### config.mk
export PLATFORM = ihp-sg13g2
export DESIGN_NAME = rom_word_packer
export DESIGN_NICKNAME = d
export VERILOG_FILES = /design/src/rtl/rom_word_packer_pkg.sv /design/src/rtl/rom_word_packer.sv
export SDC_FILE = /design/constraint.sdc
export NUM_CORES = 1
export LEC_CHECK = 0
export ABC_AREA = 1
export BUFFER_PORTS_ARGS = -buffer_cell sg13g2_buf_2
export CORE_MARGIN = 17
export CORE_UTILIZATION = 57
export DETAILED_ROUTE_END_ITERATION = 10
export GPL_TIMING_DRIVEN = 0
export PLACE_DENSITY = 0.81
export SYNTH_ARGS = -nofsm -noshare
export SYNTH_HDL_FRONTEND = slang
export SYNTH_SLANG_ARGS = --single-unit
export TNS_END_PERCENT = 50
### constraint.sdc
create_clock -name clk -period 2.3 [get_ports clk]
set_input_delay 0.345 -clock clk [delete_from_list [all_inputs] [get_ports clk]]
set_output_delay 0.345 -clock clk [all_outputs]
set_load 0.005 [all_outputs]
### src/rtl/rom_word_packer_pkg.sv
// rtl/rom_word_packer_pkg.sv - shared colour codes, word width and FSM encodings for the ROM word packer
package rom_word_packer_pkg;

    localparam int WORD_W = 12;

    localparam logic [1:0] COLOR_RED    = 2'b00;
    localparam logic [1:0] COLOR_GREEN  = 2'b01;
    localparam logic [1:0] COLOR_BLUE   = 2'b10;
    localparam logic [1:0] COLOR_YELLOW = 2'b11;

    typedef enum logic [1:0] {
        ST_IDLE    = 2'd0,
        ST_COLLECT = 2'd1,
        ST_WRITE   = 2'd2,
        ST_FULL    = 2'd3
    } state_t;

endpackage

### src/rtl/rom_word_packer.sv
// rtl/rom_word_packer.sv - packs colour symbols into RAM words and muxes the RAM address with CPU fetch
module rom_word_packer
    import rom_word_packer_pkg::*;
#(
    parameter int SYM_W         = 2,
    parameter int SYMS_PER_WORD = 6,
    parameter int ADDR_W        = 8,
    parameter int WORD_LIMIT    = 256
) (
    input  logic                             clk,
    input  logic                             reset,
    input  logic                             start,
    input  logic                             color_valid,
    input  logic [SYM_W-1:0]                 color,
    input  logic                             flush,
    input  logic [ADDR_W-1:0]                rd_addr,
    output logic [ADDR_W-1:0]                ram_addr,
    output logic [SYM_W*SYMS_PER_WORD-1:0]   ram_din,
    output logic                             ram_we,
    output logic [ADDR_W:0]                  word_count,
    output logic                             busy,
    output logic                             full,
    output logic                             overflow
);

    localparam int WW = SYM_W * SYMS_PER_WORD;
    localparam int CW = $clog2(SYMS_PER_WORD + 1);
    localparam logic [CW-1:0]   SPW   = CW'(SYMS_PER_WORD);
    localparam logic [ADDR_W:0] LIMIT = (ADDR_W + 1)'(WORD_LIMIT);

    state_t            state;
    logic [WW-1:0]     shift;
    logic [CW-1:0]     sym_cnt;
    logic [ADDR_W-1:0] wr_ptr;

    logic [WW-1:0]     shift_in;
    logic [CW-1:0]     cnt_in;
    logic              word_done;
    logic [WW-1:0]     padded;

    // Shift register contents after this cycle's symbol, so flush pads the combined result
    always_comb begin
        shift_in = shift;
        cnt_in   = sym_cnt;
        if (color_valid) begin
            shift_in = (shift << SYM_W) | WW'(color);
            cnt_in   = sym_cnt + 1'b1;
        end
        word_done = color_valid && (cnt_in == SPW);
        padded    = shift_in << (SYM_W * (SYMS_PER_WORD - int'(cnt_in)));
    end

    assign ram_addr = ram_we ? wr_ptr : rd_addr;

    always_ff @(posedge clk or negedge reset) begin
        if (!reset) begin
            state      <= ST_IDLE;
            ram_we     <= 1'b0;
            ram_din    <= '0;
            word_count <= '0;
            busy       <= 1'b0;
            full       <= 1'b0;
            overflow   <= 1'b0;
            sym_cnt    <= '0;
            shift      <= '0;
            wr_ptr     <= '0;
        end else begin
            ram_we <= 1'b0;
            if (start) begin
                state      <= ST_COLLECT;
                shift      <= '0;
                sym_cnt    <= '0;
                wr_ptr     <= '0;
                word_count <= '0;
                overflow   <= 1'b0;
                busy       <= 1'b1;
                full       <= 1'b0;
            end else begin
                case (state)
                    ST_IDLE: begin
                    end
                    ST_COLLECT: begin
                        if (word_done || (flush && cnt_in != '0)) begin
                            ram_din <= word_done ? shift_in : padded;
                            ram_we  <= 1'b1;
                            shift   <= '0;
                            sym_cnt <= '0;
                            state   <= ST_WRITE;
                        end else begin
                            shift   <= shift_in;
                            sym_cnt <= cnt_in;
                        end
                    end
                    ST_WRITE: begin
                        // word_q lives in ram_din, so the shift register keeps accepting symbols
                        shift      <= shift_in;
                        sym_cnt    <= cnt_in;
                        wr_ptr     <= wr_ptr + 1'b1;
                        word_count <= word_count + 1'b1;
                        if (word_count + 1'b1 == LIMIT) begin
                            state <= ST_FULL;
                            busy  <= 1'b0;
                            full  <= 1'b1;
                        end else begin
                            state <= ST_COLLECT;
                        end
                    end
                    ST_FULL: begin
                        if (color_valid || (flush && sym_cnt != '0))
                            overflow <= 1'b1;
                    end
                    default: state <= ST_IDLE;
                endcase
            end
        end
    end

    always_ff @(posedge clk) begin
        if (reset && !start && state == ST_WRITE)
            assert (!word_done) else $error("word completed during WRITE cycle");
    end

endmodule

# After elaboration in Yosys (flattened, before gate mapping)
# Cells that the tools add are included.
dict set report totals {
  register_bits 50
  latch_bits 0
  ramBits 0
  output_inout_bits 33
  mem_bits_ro 0
  mem_count 0
}
dict set report classes {
  n_reduce_logical 16
  multipliers 0
  div 0
  n_eq_ne 6
  bitwise_logic 2
  n_shift 1
  addsub 4
  n_mux 30
  magnitude_cmp 0
}
# op n
set ops {}
lappend ops {{two-way mux 12 bit} 4}
lappend ops {{left shift 12 x 32 -> 12 bit} 1}
lappend ops {{two-way mux 8 bit} 3}
lappend ops {{case mux 12 bit (2 select lines)} 1}
lappend ops {{two-way mux 9 bit} 2}
lappend ops {{two-way mux 1 bit} 12}
lappend ops {{OR 12 x 2 -> 12 bit} 1}
lappend ops {{adder 9 x 1 -> 9 bit (second input constant)} 1}
lappend ops {{equality test 9 bit (second input constant)} 1}
lappend ops {{two-way mux 3 bit} 3}
lappend ops {{nonzero test 3 bit} 3}
lappend ops {{adder 8 x 1 -> 8 bit (second input constant)} 1}
lappend ops {{nonzero test 2 bit} 4}
lappend ops {{two-way mux 2 bit} 3}
lappend ops {{case mux 3 bit (2 select lines)} 1}
lappend ops {{AND reduction 2 bit} 3}
lappend ops {{equality test 2 bit (second input constant)} 2}
lappend ops {{case mux 2 bit (2 select lines)} 1}
lappend ops {{subtractor 3 x 3 -> 4 bit (first input constant)} 1}
lappend ops {{adder 3 x 1 -> 3 bit (second input constant)} 1}
lappend ops {{equality test 3 bit (second input constant)} 1}
lappend ops {{logical AND 1 bit} 3}
lappend ops {{inequality test 3 bit (second input constant)} 1}
lappend ops {{AND reduction 3 bit} 1}
lappend ops {{3 further kinds} 4}

# Logic depth before layout (Yosys ltp)
# Gate-level depths: netlist of the first run.
dict set report depth {
  depth_word 8
  depth_mapped 13
}

# Worst setup path before layout of the first run
# No wires, ideal clock.
dict set report synth_path {
  path_type {input -> register}
  startpoint {input port color_valid}
  endpoint {register ram_din[4]}
  t_arrival_ns 1.092
  setup_slack_ns 1.092
  t_required_ns 2.184
  path_stages 12
  cell_sequence {buf_4 -> nand2_1 -> nor2_1 -> nor3_2 -> nand2_1 -> nand2_1 -> nand2_2 -> nand2_2 -> nor2b_2 -> buf_8 -> nand2_1 -> nand2_1}
}
dict set report synth_between {
  elab_chain_cells 5
  word_cells_on_any_way 11
  classes_between {1 x add/sub; 1 x eq/ne; 1 x shift; 3 x mux; 5 x reduce/logical}
}
# item line
set synth_lines {}
lappend synth_lines {{from (decl)} rom_word_packer.sv:13} ;# input logic color_valid,
lappend synth_lines {{branches (longest 5 deep; another with subtractor 3 x 3 -> 4 bit)} n/a}
lappend synth_lines {{to (signal assigned)} rom_word_packer.sv:84} ;# ram_din <= word_done ? shift_in : padded;
lappend synth_lines {{to (decl)} rom_word_packer.sv:18} ;# output logic [SYM_W*SYMS_PER_WORD-1:0] ram_din,
# Parallel ways; which one is timed is not known.
# A chain may end at the register's enable or synchronous reset.

# Final worst setup path of the first run
dict set report layout_path {
  startpoint {input port color_valid}
  endpoint {register shift[0]}
}
dict set report layout_between {
  elab_chain_cells 7
  word_cells_on_any_way 10
  classes_between {1 x eq/ne; 5 x mux; 4 x reduce/logical}
}
# item line
set layout_lines {}
lappend layout_lines {{two-way mux 3 bit} rom_word_packer.sv:45} ;# if (color_valid) begin
lappend layout_lines {{equality test 3 bit / nonzero test 3 bit (equally long branches)} {rom_word_packer.sv:49, rom_word_packer.sv:83}}
lappend layout_lines {{logical AND 1 bit (on tied branches)} {rom_word_packer.sv:49, rom_word_packer.sv:83}}
lappend layout_lines {{logical OR 1 bit} rom_word_packer.sv:83} ;# if (word_done || (flush && cnt_in != '0)) begin
lappend layout_lines {{two-way mux 12 bit} rom_word_packer.sv:83}
lappend layout_lines {{case mux 12 bit (2 select lines) (*)} rom_word_packer.sv:79} ;# case (state)
lappend layout_lines {{two-way mux 12 bit (*)} rom_word_packer.sv:69} ;# if (start) begin
lappend layout_lines {{to (signal assigned)} rom_word_packer.sv:90} ;# shift <= shift_in;
lappend layout_lines {{to (signal assigned)} rom_word_packer.sv:96} ;# shift <= shift_in;
lappend layout_lines {{to (decl)} rom_word_packer.sv:32} ;# logic [WW-1:0] shift;
# Mark *: on every way between the ends. The rest lies on a longest branch, timed or not.

==> results of run 1 <==
[layout make-up]
| class | count | area (um2) | share of cell area [%] |
|---|---|---|---|
| plain buffers | 17 | 176 | 2.84 |
| clock buffers | 9 | 131 | 2.11 |
| clock inverters | 6 | 32.7 | 0.526 |
| inverters | 33 | 194 | 3.13 |
| multi-input cells | 316 | 2630 | 42.4 |
| flip-flops and latches | 50 | 2450 | 39.5 |
| repair buffers | 70 | 591 | 9.53 |
[cell usage in the layout (no fill, tap or decap), drive strengths merged, types with 3 or more instances in the layout]
cell type | synthesis | layout
nand2 | 150 | 150
buf | 17 | 96
nor2 | 61 | 61
dfrbpq | 50 | 50
inv | 33 | 39
nand3 | 32 | 32
nor2b | 16 | 16
nor3 | 15 | 15
a21oi | 11 | 11
o21ai | 8 | 8
mux2 | 5 | 5
nand2b | 4 | 4
nand4 | 3 | 3
[sequential cells by signal, summed over array words and instances (netlist names)]
register and cells:
busy 1, full 1, overflow 1, ram_din 12, ram_we 1, shift 12
state 2, sym_cnt 3, word_count 9, wr_ptr 8
[final timing paths]
path                            slack, ps   startpoint  cells after the start       endpoint
worst max-delay path                  720  color_valid                     13       shift[0]
worst min-delay path                  290         full                      2           full
worst max register to register        770   sym_cnt[0]                     11     ram_din[7]
worst min register to register        290         full                      2           full
max in group asynchronous            1130        reset                      5  word_count[2]
min in group asynchronous             420        reset                      2     ram_din[9]
[metrics by stage]
| step | util, % | instances | cell area, um2 | hold slack [ps] |
|---|---|---|---|---|
| floorplan | - | 416 | 5450 | 269 |
| global placement | 63.7 | 462 | 5870 | 282 |
| detailed placement | 65.6 | 486 | 6040 | 283 |
| CTS | 67.4 | 501 | 6210 | 297 |
| global route | 67.4 | 501 | 6210 | 314 |
| finish | 67.4 | 501 | 6210 | 295 |
[cell usage after synthesis]
master	n
nand2b_1	4
nor3_2	1
nand2_1	141
a221oi_1	1
a21oi_1	11
nand2_2	9
nand3_1	32
and2_1	2
inv_4	2
xnor2_1	2
buf_1	10
mux2_1	5
buf_8	2
nor2b_2	1
nand3b_1	1
nor3_1	14
and3_1	2
nor2b_1	15
buf_2	3
nor2_1	57
inv_1	29
buf_4	2
xor2_1	1
nand4_1	3
a21o_1	1
o21ai_1	8
nor2_2	4
nor4_1	1
inv_2	2
dfrbpq_1	50
[kinds of logic after synthesis]
family                    share of synthesized area (%)
muxes                                              1.66
AOI/OAI and AO/OA                                  3.66
buffers and inverters                              6.79
xor gates and xnor gates                          0.799
DFF                                                44.9
and+or+nand+nor                                    42.1
[per-layer routing]
metal   vias to the layer above  track usage [%]  part of all wire [%]
Metal1                     1508                -                     -
Metal2                     1275             20.7                    51
Metal3                       93             13.2                    43
Metal4                        5            0.756                   5.0
Metal5                        -                0                  0.16
[critical path, cell delays in order]
cell     delay [ps]
buf_2           100
buf_4           110
buf_1           160
nor2_1          110
nor3_2          160
nand2_1          80
nand2_1          50
nand2_2          80
nand2_2          90
buf_2           110
buf_1           170
nand3_1         100
nand2_1          50
[power by group through the flow]
stage	combinational (mW)	clock, mW	sequential (mW)
after CTS	0.403	0.360	1.28
after floorplan	0.255	0	1.29
final	0.402	0.351	1.28
after global placement	0.370	0	1.29
after global routing	0.449	0.393	1.28
after detailed placement	0.400	0	1.30
==> key figures, run 1 <==
Die
  • Die area: ~17000 um2
  • IO Pins: 48
  • Cell row count: 25
  • N_taps: 0
  • Die width: approximately 130 um
  • Initial core utilization: 59.2%
  • Core ar.: a little over 9000 um2
  • Chip height: roughly 130 um

STA
  • Fmax: roughly 0.63 GHz
  • Setup ws final: 716 ps
  • Worst-Margin Slew: 250 ps
  • Setup tns final: 0 ps
  • Finish-stage setup viols: 0
  • RSZ-0062 raised after global routing: no
  • Max Slew Vio Count: 0
  • Min Clock Period, post-route: between 1500 and 2000 ps
  • Worst slew margin: between 90% and 100%
  • Final Hold Violating Endpoints: 0
  • Clock Skews: around 10 ps
  • Max-fanout violation count: 0
  • Period Utilization, post-route: between 60% and 70%

Clock network
  • H-tree levels: 3
  • Hold Buf Count CTS: 0
  • Num CTS Buffers: 9
  • PostCTS Resize Cnt: 0
  • Clk slew on worst S/H paths: around 50 ps
  • Clock tree buffer depth: 2
  • Clk sinks: 50
  • Worst skew pair latency: 240 ps
  • CTS root buf: buf_4
  • Post-CTS Setup Bufs: 0
  • CTS tree: done

Drt
  • Drt drc: 0
  • Routed length on Metal2: 5.32 mm
  • Total number of vias: between 2000 and 3000
  • Via density: 5.75
  • Drt first-iter violations: 188
  • Routed WL: 10.3 mm
  • Antenna viol nets, final: 0
  • Metal4 WL: 516 um
  • Avg WL per Cell: between 20 and 25 um
  • DR pass1 iterations: 4
  • Routed wl Metal3: between 4 and 5 mm

Setup path
  • CP endpoint kind: register
  • Critical Setup Path Class: in2reg
  • Startpoint Class: primary input
  • Crit path required time: approximately 2400 ps
  • Crit path DAT: about 1700 ps
  • Crit-path max FO: 8

Placement
  • Port Buf Inserts: 46
  • Pre-CTS setup slack: about 480 ps
  • GPL Wtd Cong: 0.470
  • DP HPWL: 8.21 mm

Global routing
  • Global-route wire length before repair: around 17 mm
  • Overflow after GRT: 0
  • GRT Total Usage: roughly 8.4%
  • Vias in the first global route: 2869
  • Initial antenna violation count: 0
  • Largest net degree at the start of global routing: 9

Pwr
  • Max VDD drop: 0.00402 V
  • NetSw: about 0.47 mW
  • Sequential group share of total power: between 60% and 70%
  • Sw frac: 23.2%
  • Power per cell area: between 300 and 400 nW/um2
  • Pint: around 1.6 mW
  • Pleak: about 210 nW
  • Clock power frac: 17.3%
  • Comb pwr share: 19.8%
  • Final total power: between 2 and 2.5 mW

Synth
  • Seq cells post-synth: 50
  • Post-Synthesis Cells: roughly 420
  • Area share of the largest cell type after synthesis: roughly 45%
  • Synth area leader: dfrbpq_1
  • Warning count from the yosys run: 1
  • Synth top area cells: dfrbpq_1 45%, nand2_1 19%, nor2_1 7.6%, nand3_1 5.3%, inv_1 2.9%
  • Syn_area_per_cell: approximately 13 um2
  • Post-synthesis sequential area ratio: 44.9%
  • Synth cell types: 30
  • Synth Net Count: ~430
  • Cell Area, Synth: roughly 5500 um2

Flow run
  • Max-cap violations: 0

Final layout
  • Fillers: a little under 500
  • Share of layout cells above drive strength 1: 16.2%
  • # nets final: 512
  • Synth-to-Final Area Change: 13.8%
  • Diode count: 0

Run status
  • Status: complete, no violations

Min path
  • HP Class: reg2reg
Power figures use the tool's default switching activity.
==> run 2, diff against run 1 <==
--- a/config.mk
+++ b/config.mk
@@ -8,10 +8,10 @@
 export ABC_AREA = 1
 export BUFFER_PORTS_ARGS = -buffer_cell sg13g2_buf_2
 export CORE_MARGIN = 17
-export CORE_UTILIZATION = 57
+export CORE_UTILIZATION = 52
 export DETAILED_ROUTE_END_ITERATION = 10
 export GPL_TIMING_DRIVEN = 0
-export PLACE_DENSITY = 0.81
+export PLACE_DENSITY = 0.78
 export SYNTH_ARGS = -nofsm -noshare
 export SYNTH_HDL_FRONTEND = slang
 export SYNTH_SLANG_ARGS = --single-unit
==> constraint.sdc (replaced) <==
create_clock -name clk -period 1.3 [get_ports clk]
set_input_delay 0.195 -clock clk [delete_from_list [all_inputs] [get_ports clk]]
set_output_delay 0.195 -clock clk [all_outputs]
set_load 0.005 [all_outputs]
==> run 2 against run 1 <==
Compared with the run above:
- the flow now finishes with violations (setup timing)
- wire length up 8.0%
- die area is 7.1% higher
- clock-buffer cell count is the same
- clock skew decreased by 1.8 ps
- largest cell class unchanged
- setup slack got worse by 730 ps
- combinational power rose by 110%
- power increased by 84%
- critical path depth is 1 lower
- sequential share of layout area decreased by 2.2 points
- highest routed layer is now Metal4
- design area rose by 5.8%
- worst hold slack lost 75 ps
- sequential cell count is the same
- critical path type is now reg2reg
==> key figures, run 2 (synthesis results as in run 1) <==
Run status
  • Status: finished, violations left
  • Failing checks: setup timing

Pwr
  • Max VDD drop: 0.00843 V (+110%)
  • Pleak: 248 nW (+17%)
  • Power per cell area: 569 nW/um2 (+74%)

Drt
  • Drt first-iter violations: 217 (+15%)
  • Via density: 5.76 (+0.25%)
  • Drt drc: 0 (unchanged)
  • Routed length on Metal2: 5.39 mm (+1.3%)
  • Antenna viol nets, final: 0 (unchanged)
  • Avg WL per Cell: 21.0 um (+1.9%)
  • Routed wl Metal3: 4.94 mm (+10%)
  • Routed WL: 11.2 mm (+8.0%)
  • Total number of vias: 3061 (+6.2%)
  • Metal4 WL: 832 um (+61%)
  • DR pass1 iterations: 4 (unchanged)
  • Top Layer Used: Metal4

Final layout
  • Fin cells: 531 (+6.0%)
  • Final core utilization: 65.7% (-1.7 points)
  • Diode count: 0 (unchanged)
  • Synth-to-Final Area Change: 20.5%
  • Share of layout cells above drive strength 1: 21.1% (+4.9 points)
  • Regs by FF count: ram_din x12, shift x12, word_count x9
  • Commonest cells after routing, fill and taps aside: 132 x nand2_1, 59 x buf_2, 53 x nor2_1
  • Most common cell after layout, fill and taps aside: nand2_1
  • # nets final: 542 (+5.9%)

Die
  • Core ar.: 10000 um2 (+8.6%)
  • IO Pins: 48 (unchanged)
  • N_taps: 0 (unchanged)
  • Cell row count: 26 (+4.0%)
  • Initial core utilization: 54.5% (-4.7 points)
  • Chip height: 136 um (+3.5%)
  • Die width: 136 um (+3.5%)
  • Die area: 18600 um2 (+7.1%)

Setup path
  • Startpoint Class: register
  • CP Buf/Inv Count: 3 (-2)
  • Reg-to-reg slack, setup: -10 ps (-780 ps)
  • Delay of the slowest critical-path stage: 240 ps (+70 ps)
  • Crit Reg-Reg Startpoint: sym_cnt[0]
  • CP endpoint kind: register
  • Crit path DAT: 1430 ps (-280 ps)
  • Most used cell, CP: nand2_1
  • Reg2Reg Capture Point: ram_din[8]
  • Crit-path max FO: 8 (unchanged)
  • Crit path required time: 1420 ps (-1000 ps)
  • Crit-path slowest cell: dfrbpq_2
  • Critical Setup Path Class: reg2reg
  • Crit-path cells: xor2_1, buf_2, buf_2, buf_8, nand2_1, nand2_2, nand2_1, nand2_1, nand3_1, nand2_1, nand2_1, nand2_1
  • Levels on crit path: 12 (-1)
  • Worst Setup EP: ram_din[8]
  • Worst setup startpoint: sym_cnt[0]
  • Crit-path leading delay family: simple AND/OR/NAND/NOR gates
  • R2R cell count: 12 (+1)

Global routing
  • Overflow after GRT: 0 (unchanged)
  • Initial antenna violation count: 0 (unchanged)
  • Global-route wire length before repair: 16.7 mm (-0.73%)
  • GRT Total Usage: 7.95% (-0.46 points)
  • Vias in the first global route: 2884 (+0.52%)
  • Largest net degree at the start of global routing: 9 (unchanged)

STA
  • Final Hold Violating Endpoints: 0 (unchanged)
  • Max Slew Vio Count: 0 (unchanged)
  • Worst slew margin: 89.6% (-0.46 points)
  • Min Clock Period, post-route: 1310 ps
  • RSZ-0062 raised after global routing: yes
  • Setup tns final: -10.5 ps (-10.5 ps)
  • Fmax: around 0.76 GHz
  • Clock Skews: 8.32 ps (-1.76 ps)
  • Max-fanout violation count: 0 (unchanged)
  • Finish-stage setup viols: 1 (+1)
  • Setup ws final: -10.5 ps (-726 ps)
  • Worst-Margin Slew: 261 ps (+11.5 ps)
  • Period Utilization, post-route: 101%

Clock network
  • Clk sinks: 50 (unchanged)
  • Hold Buf Count CTS: 0 (unchanged)
  • Num CTS Buffers: 9 (unchanged)
  • Clock tree buffer depth: 2 (unchanged)
  • Clk slew on worst S/H paths: 60 ps (about the same)
  • CTS root buf: buf_4
  • H-tree levels: 3 (unchanged)
  • CTS tree: done
  • Worst skew pair latency: 240 ps (about the same)

Placement
  • DP HPWL: 8.09 mm (-1.4%)
  • Pre-CTS setup slack: -371 ps (-852 ps)
  • GPL Wtd Cong: 0.455 (-3.2%)
  • Placed cells: 486 (unchanged)
  • Port Buf Inserts: 46 (unchanged)

Min path
  • HP Class: in2reg

Flow run
  • Max-cap violations: 0 (unchanged)
==> run 2: cell types whose count changed in the layout (fill, tap and decap cells not counted), moves of 3 or more <==
cell	previous run	this run
buf_1	34	49
buf_2	49	59
buf_8	2	5
nand2_1	141	132
nand2_2	9	18
nor2_1	57	53
nor2_2	4	8
==> run 2: per-stage QoR <==
step | instance area, um2 | hold WS [ps] | power, mW
6_report | 6570 | 219 | 3.74
5_1_grt | 6570 | 219 | 3.90
4_1_cts | 6300 | 211 | 3.64
3_5_place_dp | 6040 | 283 | 3.00
3_3_place_gp | 5870 | 282 | 2.95
2_1_floorplan | 5450 | 269 | 2.74
==> run 2: how the worst min path moves through the flow <==
stage | slack, ps | endpoint | start | cells after the start
after global placement | 280 | shift[11] | shift[11] | 2
after global routing | 220 | word_count[4] | start | 2
after floorplan | 270 | shift[10] | shift[10] | 2
final | 220 | word_count[0] | start | 2
after CTS | 210 | word_count[4] | start | 2
after detailed placement | 280 | full | full | 2
==> run 2: metal layers <==
layer   vias to the layer above  global-route usage [%]
Metal5                        -                       0
Metal4                        0                   0.535
Metal3                      138                    12.9
Metal2                     1354                    19.2
Metal1                     1569                       -
==> run 2: final cells by class <==
cell class | instances | area [um2]
fillers | 529 | 3430
multi-input cells | 316 | 2690
flip-flops and latches | 50 | 2450
repair buffers | 102 | 914
inverters | 33 | 194
plain buffers | 15 | 152
clock buffers | 9 | 131
clock inverters | 6 | 32.7
==> run 2: repair_timing <==
| action | CTS | global route |
|---|---|---|
| setup buffers | 10 | 22 |
| gates resized for setup | 9 | 30 |
| pin swaps | 4 | 10 |
| endpoints found under the setup margin | 19 | 34 |
==> run 2: power breakdown <==
part	internal, mW	switching (mW)	total [mW]
clock network	0.269	0.351	0.620
registers	2.22	0.0500	2.27
logic	0.369	0.482	0.851
total	2.85	0.883	3.74
==> run 3, diff against run 2 <==
--- a/config.mk
+++ b/config.mk
@@ -11,7 +11,7 @@
 export CORE_UTILIZATION = 52
 export DETAILED_ROUTE_END_ITERATION = 10
 export GPL_TIMING_DRIVEN = 0
-export PLACE_DENSITY = 0.78
+export PLACE_DENSITY = 0.83
 export SYNTH_ARGS = -nofsm -noshare
 export SYNTH_HDL_FRONTEND = slang
 export SYNTH_SLANG_ARGS = --single-unit
==> run 3 against run 2 <==
Compared with the run above:
- the flow now finishes without violations
- final cell count down 1.7%
- core utilization down 0.33 points
- clock-buffer cell count unchanged
- first-iteration DRC count up 1.4%
- non-clock buffer count down 9
- sequential share of layout area up 0.19 points
- sequential power about the same
==> key figures, run 3 (synthesis results as in run 1) <==
Final layout
  • Commonest cells after routing, fill and taps aside: 131 x nand2_1, 55 x buf_2, 54 x nor2_1
  • Regs by FF count: ram_din x12, shift x12, word_count x9
  • Diode count: 0 (unchanged)
  • Fin cells: 522 (-1.7%)
  • Most common cell after layout, fill and taps aside: nand2_1
  • Share of layout cells above drive strength 1: 21.5% (+0.36 points)
  • Final core utilization: 65.3% (-0.33 points)
  • Synth-to-Final Area Change: 19.9%
  • Design area: 6540 um2 (-0.50%)
  • # nets final: 533 (-1.7%)

Placement
  • Placed cells: 486 (unchanged)
  • DP HPWL: 8.20 mm (+1.4%)
  • Placed cell area: 6040 um2 (unchanged)
  • GPL Wtd Cong: 0.455 (about the same)
  • Port Buf Inserts: 46 (unchanged)

Pwr
  • Pleak: 249 nW (+0.52%)
  • Power per cell area: 573 nW/um2 (+0.66%)
  • Max VDD drop: 0.00521 V (-38%)

STA
  • Max Slew Vio Count: 0 (unchanged)
  • Worst slew margin: 89.4% (-0.17 points)
  • Period Utilization, post-route: 96.6% (-4.2 points)
  • Min Clock Period, post-route: 1260 ps (-54.7 ps)
  • Final Hold Violating Endpoints: 0 (unchanged)
  • Fmax: 0.796 GHz (+4.4%)
  • Finish-stage setup viols: 0 (-1)
  • Worst-Margin Slew: 265 ps (+4.20 ps)
  • Max-fanout violation count: 0 (unchanged)
  • Worst hold slack: 227 ps (+7.60 ps)
  • Clock Skews: 9.85 ps (+1.53 ps)

Die
  • Cell row count: 26 (unchanged)
  • Chip height: 136 um (unchanged)
  • Core ar.: 10000 um2 (unchanged)
  • Die width: 136 um (unchanged)
  • Die area: 18600 um2 (unchanged)
  • N_taps: 0 (unchanged)
  • IO Pins: 48 (unchanged)
  • Initial core utilization: 54.5% (unchanged)

Global routing
  • GRT Total Usage: 7.99% (+0.044 points)
  • Overflow after GRT: 0 (unchanged)
  • GRT Metal4 Usage: 0.433% (-0.10 points)
  • GR peak layer: Metal2
  • Vias in the first global route: 2881 (-0.10%)
  • Global-route wire length before repair: 16.8 mm (+0.60%)
  • Largest net degree at the start of global routing: 9 (unchanged)
  • Metal3 usage: 12.4% (-0.49 points)
  • Metal2 track demand over resource: 20.1% (+0.94 points)
  • Initial antenna violation count: 0 (unchanged)

Clock network
  • Hold Buf Count CTS: 0 (unchanged)
  • Worst skew pair latency: 240 ps (about the same)
  • Clk sinks: 50 (unchanged)
  • Clock tree buffer depth: 2 (unchanged)
  • Clk slew on worst S/H paths: 60 ps (about the same)
  • CTS root buf: buf_4
  • H-tree levels: 3 (unchanged)
  • CTS tree: done
  • Num CTS Buffers: 9 (unchanged)

Min path
  • HP Class: in2reg
  • Hold path start: start
  • Worst Hold Depth: 2 (unchanged)
  • Hold Path Sink: word_count[4]

Setup path
  • Critical Setup Path Class: reg2reg
  • Crit path DAT: 1380 ps (-50 ps)
  • Reg-to-reg slack, setup: 40 ps (+50 ps)
  • Crit path required time: 1420 ps (about the same)
  • R2R cell count: 9 (-3)
  • Crit-path max FO: 7 (-1)
  • Startpoint Class: register
  • Reg2Reg Capture Point: ram_din[9]
  • Crit Reg-Reg Startpoint: sym_cnt[0]
  • CP endpoint kind: register

Flow run
  • Max-cap violations: 0 (unchanged)

Drt
  • Avg WL per Cell: 21.5 um (+2.1%)
  • Antenna viol nets, final: 0 (unchanged)
  • Routed WL: 11.2 mm (+0.36%)
  • Total number of vias: 3028 (-1.1%)
  • Drt first-iter violations: 220 (+1.4%)
  • DR pass1 iterations: 4 (unchanged)
  • Drt drc: 0 (unchanged)
  • Via density: 5.80 (+0.63%)

Run status
  • Status: complete, no violations
## run 3: through the flow
step           setup WS, ps  power [mW]  TNS [ps]
2_1_floorplan           172        2.74         0
3_3_place_gp          -29.3        2.94      -396
3_5_place_dp           -373        3.00     -7080
4_1_cts                2.22        3.65         0
5_1_grt               -37.3        3.91      -271
6_report               44.2        3.74         0
## run 3: worst max-delay path by stage
stage | startpoint | end | slack (ps)
2_1_floorplan | sym_cnt[0] | ram_din[4] | 170
3_3_place_gp | color_valid | shift[0] | -30
3_5_place_dp | color_valid | shift[8] | -370
4_1_cts | sym_cnt[0] | ram_din[6] | 2
5_1_grt | sym_cnt[0] | ram_din[10] | -40
6_report | sym_cnt[0] | ram_din[9] | 40
## run 3: cell type report
type / instances / area (um2)
Fill cell: 529 / 3470
Multi-Input combinational cell: 316 / 2690
Sequential cell: 50 / 2450
Timing Repair Buffer: 94 / 880
Inverter: 33 / 200
Buffer: 14 / 152
Clock buffer: 9 / 131
Clock inverter: 6 / 32.7
## run 3: what timing repair did
item	CTS	global route
pin swaps	4	8
resized for setup	9	36
setup buffers	10	16
endpoints found under the setup margin	19	33
## run 3: layer usage
layer   up-vias  part of all wire [%]  wire, um
Metal1     1559                     -         -
Metal2     1350                    49      5490
Metal3      115                    43      4800
Metal4        4                   8.0       898
Metal5        -                  0.12        13
## run 3: critical path, cell delays in order, from the launching register on
cell	delay, ps
dfrbpq_2	240
xor2_1	220
buf_1	120
nand2_2	90
nand2_1	70
nand2_2	120
nand2_1	70
nor2b_1	100
nand2_1	60
nand2_1	40
## run 3: where the power goes
part | switching (mW) | total [mW] | internal [mW]
Clock | 0.349 | 0.619 | 0.269
Combinational | 0.481 | 0.859 | 0.378
Sequential | 0.0495 | 2.26 | 2.22
